==> src/rtl/o_accum.sv <==
// o_accum -- row accumulator for a streaming attention output stage.
//
// Each accepted beat replaces the accumulator with the saturated
// element-wise sum of two upstream vectors. Upstream has already folded the
// previous accumulator (rescaled) into exp_o_in. After N_KEYS beats the
// finished row is presented on o_out/vld_out and held until downstream takes
// it. Then the accumulator and beat count clear for the next row.
//
// Ports
//   clk             : clock, rising edge
//   rst             : asynchronous active-high reset
//   vld_in          : upstream beat valid
//   rdy_out         : ready to accept a beat (low while draining or flushing)
//   exp_o_in        : rescaled previous accumulator, VEC_LEN x ELEM_W packed
//   exp_v_in        : scaled value vector, packed the same way
//   flush           : synchronous abort of the row being accumulated
//   o_star_prev_out : current accumulator, fed back upstream
//   key_idx         : beats accepted in the current row
//   vld_out         : finished row valid
//   rdy_in          : downstream ready
//   o_out           : finished row vector
module o_accum #(
  parameter int VEC_LEN = 16,
  parameter int ELEM_W  = 16,
  parameter int N_KEYS  = 64,
  localparam int KEY_W  = $clog2(N_KEYS + 1),
  localparam int VW     = VEC_LEN * ELEM_W
) (
  input  logic              clk,
  input  logic              rst,
  input  logic              vld_in,
  output logic              rdy_out,
  input  logic [VW-1:0]     exp_o_in,
  input  logic [VW-1:0]     exp_v_in,
  input  logic              flush,
  output logic [VW-1:0]     o_star_prev_out,
  output logic [KEY_W-1:0]  key_idx,
  output logic              vld_out,
  input  logic              rdy_in,
  output logic [VW-1:0]     o_out
);

  typedef enum logic [0:0] {
    ACCUM = 1'b0,
    DRAIN = 1'b1
  } state_t;

  localparam logic [KEY_W-1:0] KEY_ZERO = KEY_W'(0);
  localparam logic [KEY_W-1:0] KEY_ONE  = KEY_W'(1);
  localparam logic [KEY_W-1:0] KEY_LAST = KEY_W'(N_KEYS - 1);

  // Signed add at one extra bit, clamped to the element range.
  function automatic logic [ELEM_W-1:0] sat_add(input logic [ELEM_W-1:0] a,
                                                input logic [ELEM_W-1:0] b);
    logic [ELEM_W:0] s;
    s = {a[ELEM_W-1], a} + {b[ELEM_W-1], b};
    // The two top bits differ only when the true sum left the element range.
    if (s[ELEM_W] != s[ELEM_W-1]) begin
      if (s[ELEM_W]) begin
        sat_add = {1'b1, {(ELEM_W-1){1'b0}}};
      end else begin
        sat_add = {1'b0, {(ELEM_W-1){1'b1}}};
      end
    end else begin
      sat_add = s[ELEM_W-1:0];
    end
  endfunction

  state_t             state_r, state_s;
  logic [VW-1:0]      acc_r, acc_s;
  logic [KEY_W-1:0]   key_r, key_s;
  logic [VW-1:0]      out_r, out_s;
  logic [VW-1:0]      sum_s;
  logic               rdy_s;

  // Saturated element-wise sum of the two incoming vectors.
  always_comb begin
    sum_s = {VW{1'b0}};
    for (int i = 0; i < VEC_LEN; i++) begin
      sum_s[i*ELEM_W +: ELEM_W] = sat_add(exp_o_in[i*ELEM_W +: ELEM_W],
                                          exp_v_in[i*ELEM_W +: ELEM_W]);
    end
  end

  // Next-state, accumulator, beat count and ready decisions.
  always_comb begin
    state_s = state_r;
    acc_s   = acc_r;
    key_s   = key_r;
    out_s   = out_r;
    rdy_s   = 1'b0;
    case (state_r)
      ACCUM: begin
        rdy_s = !flush;
        if (flush) begin
          // Flush wins over a simultaneous beat.
          acc_s = {VW{1'b0}};
          key_s = KEY_ZERO;
        end else if (vld_in) begin
          acc_s = sum_s;
          key_s = key_r + KEY_ONE;
          if (key_r == KEY_LAST) begin
            state_s = DRAIN;
            out_s   = sum_s;
          end else begin
            state_s = ACCUM;
          end
        end else begin
          state_s = ACCUM;
        end
      end
      DRAIN: begin
        // flush is ignored here so a completed row is always delivered.
        if (rdy_in) begin
          state_s = ACCUM;
          acc_s   = {VW{1'b0}};
          key_s   = KEY_ZERO;
        end else begin
          state_s = DRAIN;
        end
      end
      default: begin
        state_s = ACCUM;
        acc_s   = {VW{1'b0}};
        key_s   = KEY_ZERO;
      end
    endcase
  end

  // State, accumulator, beat count and output row registers.
  always_ff @(posedge clk or posedge rst) begin
    if (rst) begin
      state_r <= ACCUM;
      acc_r   <= {VW{1'b0}};
      key_r   <= KEY_ZERO;
      out_r   <= {VW{1'b0}};
    end else begin
      state_r <= state_s;
      acc_r   <= acc_s;
      key_r   <= key_s;
      out_r   <= out_s;
    end
  end

  assign rdy_out         = rdy_s;
  assign vld_out         = (state_r == DRAIN);
  assign o_star_prev_out = acc_r;
  assign key_idx         = key_r;
  assign o_out           = out_r;

endmodule

==> config.mk <==
export PLATFORM = asap7
export DESIGN_NAME = o_accum
export DESIGN_NICKNAME = d
export VERILOG_FILES = /design/src/rtl/o_accum.sv
export SDC_FILE = /design/constraint.sdc
export NUM_CORES = 2
export LEC_CHECK = 0
export ABC_AREA = 1
export BUFFER_PORTS_ARGS = -buffer_cell BUFx2_ASAP7_75t_R
export CORE_AREA = 1 1 34.4 34.6
export CORNER = BC
export CTS_CLUSTER_SIZE = 24
export DETAILED_ROUTE_END_ITERATION = 7
export DIE_AREA = 0 0 35.4 35.6
export PLACE_DENSITY = 0.8
export SLEW_MARGIN = 30
export SYNTH_ARGS = -nofsm -noshare
export SYNTH_HDL_FRONTEND = slang
export SYNTH_SLANG_ARGS = --single-unit
==> constraint.sdc <==
# times in ps, capacitances in fF
create_clock -name clk -period 1355 [get_ports clk]
set_clock_uncertainty 5 [all_clocks]
set_input_delay 67.75 -clock clk [delete_from_list [all_inputs] [get_ports clk]]
set_output_delay 67.75 -clock clk [all_outputs]
set_load 10 [all_outputs]
==> reports/qor.yml <==
outcome:
  status: "completed"
sta:
  hold_viol_final: 0
  setup_viol: 0
  worst_pin_slew_ps: 265
  fin_setup_tns_ps: 0
  rsz0062_at_grt: "false"
  slew_headroom: 0.171
  fin_crit_sh: 0.396
  holdWs_ps: 6.76
  period_needed_ps: 536
  fmax_ghz: 1.86
  setup_slack_ps: 819
  finalMaxSlewViolations: 0
power_and_ir_drop:
  power_leakage_nw: 392
  finalPower_mw: 1.78
  p_per_area_nw_per_um2: 2510
  vdd_ir_drop_max_mv: 1.49
global_route:
  grt_pass1_wl_um: 25700
  grt_start_max_net_pins: 118
  gr-total-overflow: 0
  grt_usage: 0.165
  grt_pass1_vias: 42900
setup_path:
  cp-start-kind: "flip-flop"
  cp_top_family: "buffers and inverters"
  max_stage_delay_ps: 51
  cp_max_fo: 75
  path_buf_inv: 6
  crit_chain: "INVx2 -> NOR2x1 -> AND2x2 -> BUFx16f -> AND2x6 -> BUFx6f -> BUFx16f -> BUFx16f -> BUFx6f -> NOR2x2 -> AOI21x1"
  cp.required_ps: 1413
  arrival_ps: 594
  path_common_cell: "BUFx16f"
  critPathSlowestCell: "AND2x6"
  worstSetupPathType: "flip-flop to flip-flop"
  setup.worst_path.end_class: "flip-flop"
drt:
  drt_wl_total_um: 17700
  wl_m2_um: 5320
  drc_errors: 0
  dr_wl_m3_um: 8220
  drtIter0Drc: 1022
  wl_m4_um: 3100
  postRouteAntennaNets: 0
  drt_pass1_iterations: 5
  wl_per_cell_um: 2.71
  vias_per_cell: 7.29
  vias: 47700
cells_and_area:
  layout.nets: 6763
  drive_above_1_share: 0.326
  multi_input_area_um2: 343
  syn_to_final_growth_pct: 19.2
  diodes: 0
  regArea_um2: 197
  final_cell_area_um2: 710
  fill_cells: 5956
  instances_no_fill: 6548
  final_core_util: 0.635
clock_tree:
  clk_pin_slew_ps: 16
  cts_made_buffers: 30
  root_buffer: "BUFx8"
  clock-sinks: 520
  cts_tree: "built"
  h-tree-depth: 1
  clk-insertion-delay-late_ps: 83
  clockBufferDepth: 3
synthesis:
  synth-seq-cells: 520
  yosysSeqAreaShare: 0.331
  synth_area_per_cell_um2: 0.126
  netlist_area_um2: 595
  synth_cell_type_count: 31
  syn_inst: 4736
  synth-async-reset-ratio: 1.00
  synth_top_flop_cell: "DFFASRHQNx1"
  yosys_warnings: 1
floorplanning:
  ios: 1038
  dieArea_um2: 1260
  rows: 124
  start_util: 0.533
  core-area_um2: 1120
  die_h_um: 35.6
  die_width_um: 35.4
worst_hold_path:
  hp-class: "input pin to async pin"
placement:
  io_buffer_count: 1037
  dp_slack_ps: 824
  postPlaceCellArea_um2: 693
  routabilityCongestion: 0.686
  hpwl_um: 14700
  placed_cells: 6483
run:
  drv_cap: 0
-- registers in the layout, summed over array words and instances, names as in the netlist --
signal / count
key_idx: 7
o_out: 256
o_star_prev_out: 256
vld_out: 1
-- cell usage after synthesis (2+ instances only) --
| master | instances | area [um2] |
|---|---|---|
| AND2x2 | 225 | 19.7 |
| AND3x1 | 51 | 4.46 |
| AND4x1 | 4 | 0.408 |
| AO21x1 | 241 | 21.1 |
| AO22x1 | 8 | 1.05 |
| AO32x1 | 83 | 9.68 |
| AOI21x1 | 558 | 65.1 |
| BUFx12f | 11 | 2.89 |
| BUFx2 | 118 | 8.60 |
| BUFx3 | 4 | 0.350 |
| BUFx4f | 10 | 1.17 |
| DFFASRHQNx1 | 520 | 197 |
| FAx1 | 32 | 6.53 |
| INVx1 | 965 | 42.2 |
| INVx2 | 4 | 0.233 |
| MAJx2 | 15 | 1.97 |
| NAND2x1 | 447 | 39.1 |
| NAND3x1 | 27 | 4.33 |
| NOR2x1 | 374 | 32.7 |
| NOR2x2 | 101 | 14.7 |
| OA211x2 | 2 | 0.233 |
| OA21x2 | 126 | 12.9 |
| OAI21x1 | 286 | 33.4 |
| OAI22x1 | 91 | 13.3 |
| OR2x2 | 95 | 8.31 |
| XNOR2x2 | 77 | 12.3 |
| XOR2x2 | 257 | 41.2 |
-- report_power, final --
part	internal [mW]	total, mW	leakage (nW)	switching, mW
sequential	0.419	0.438	54.9	0.0184
clock	0.244	0.471	12.4	0.227
combinational	0.308	0.872	325	0.563
total	0.972	1.78	392	0.808
-- cells by family (layout without fill, tap and decap cells) --
family          Yosys count  after routing  synth area share
other cells               1            520         0.0000735
fa+ha+maj                47             47            0.0143
simple gates           1325           1325             0.208
flops                   520            520             0.331
buf+inv                1112           2094            0.0931
xor+xnor                334            334            0.0900
compound gates         1397           1397             0.264
-- layout make-up --
class,instances,share of cell area
tie cells,520,0.0321
clock buffers,40,0.0157
well taps,311,0.0128
inverters,969,0.0600
clock inverters,15,0.00335
flip-flops and latches,520,0.278
multi-input cells,3103,0.483
repair buffers,1070,0.115
-- metal layers --
| layer | GRT usage | share of wire | up-vias |
|---|---|---|---|
| M7 | 0 | 0 | - |
| M6 | 0.00167 | 0.0012 | 0 |
| M5 | 0.0533 | 0.060 | 4 |
| M4 | 0.0821 | 0.17 | 706 |
| M3 | 0.326 | 0.46 | 4048 |
| M2 | 0.348 | 0.30 | 25700 |
| M1 | - | - | 17300 |
-- worst paths after layout --
path,startpoint,endpoint,slack [ps],cells after the start
max,vld_out,o_out[140],819,11
min,rst,o_star_prev_out[102],7,2
max reg2reg,vld_out,o_out[140],819,11
min reg2reg,o_star_prev_out[105],o_star_prev_out[105],34,1
max in group asynchronous,rst,o_out[250],1107,7
min in group clk,rdy_in,vld_out,14,4
-- layout by cell type (no fill, tap or decap), types with 3 or more instances in the layout --
cell	n
XNOR2x2	77
INVx1	962
BUFx12	5
AND3x1	51
NOR2x1	374
OAI21x1	286
FAx1	32
INVx3	9
OAI22x1	91
BUFx3	12
BUFx8	5
XOR2x2	257
INVx5	6
NOR2x2	101
BUFx16f	39
AND2x2	224
AO21x1	241
NAND3x1	27
BUFx2	1040
AOI21x1	558
OA21x2	126
MAJx2	15
TIEHIx1	520
OR2x2	95
AO32x1	83
AND4x1	4
INVx2	3
BUFx6f	9
DFFASRHQNx1	520
NAND2x1	446
AO22x1	8
-- what timing repair did --
item	CTS	global route
hold buffers	1	0
setup buffers	0	0
setup endpoints to repair	0	0
hold endpoints to repair	1	0
resized for setup	0	0
(Power assumes the default switching activity.)
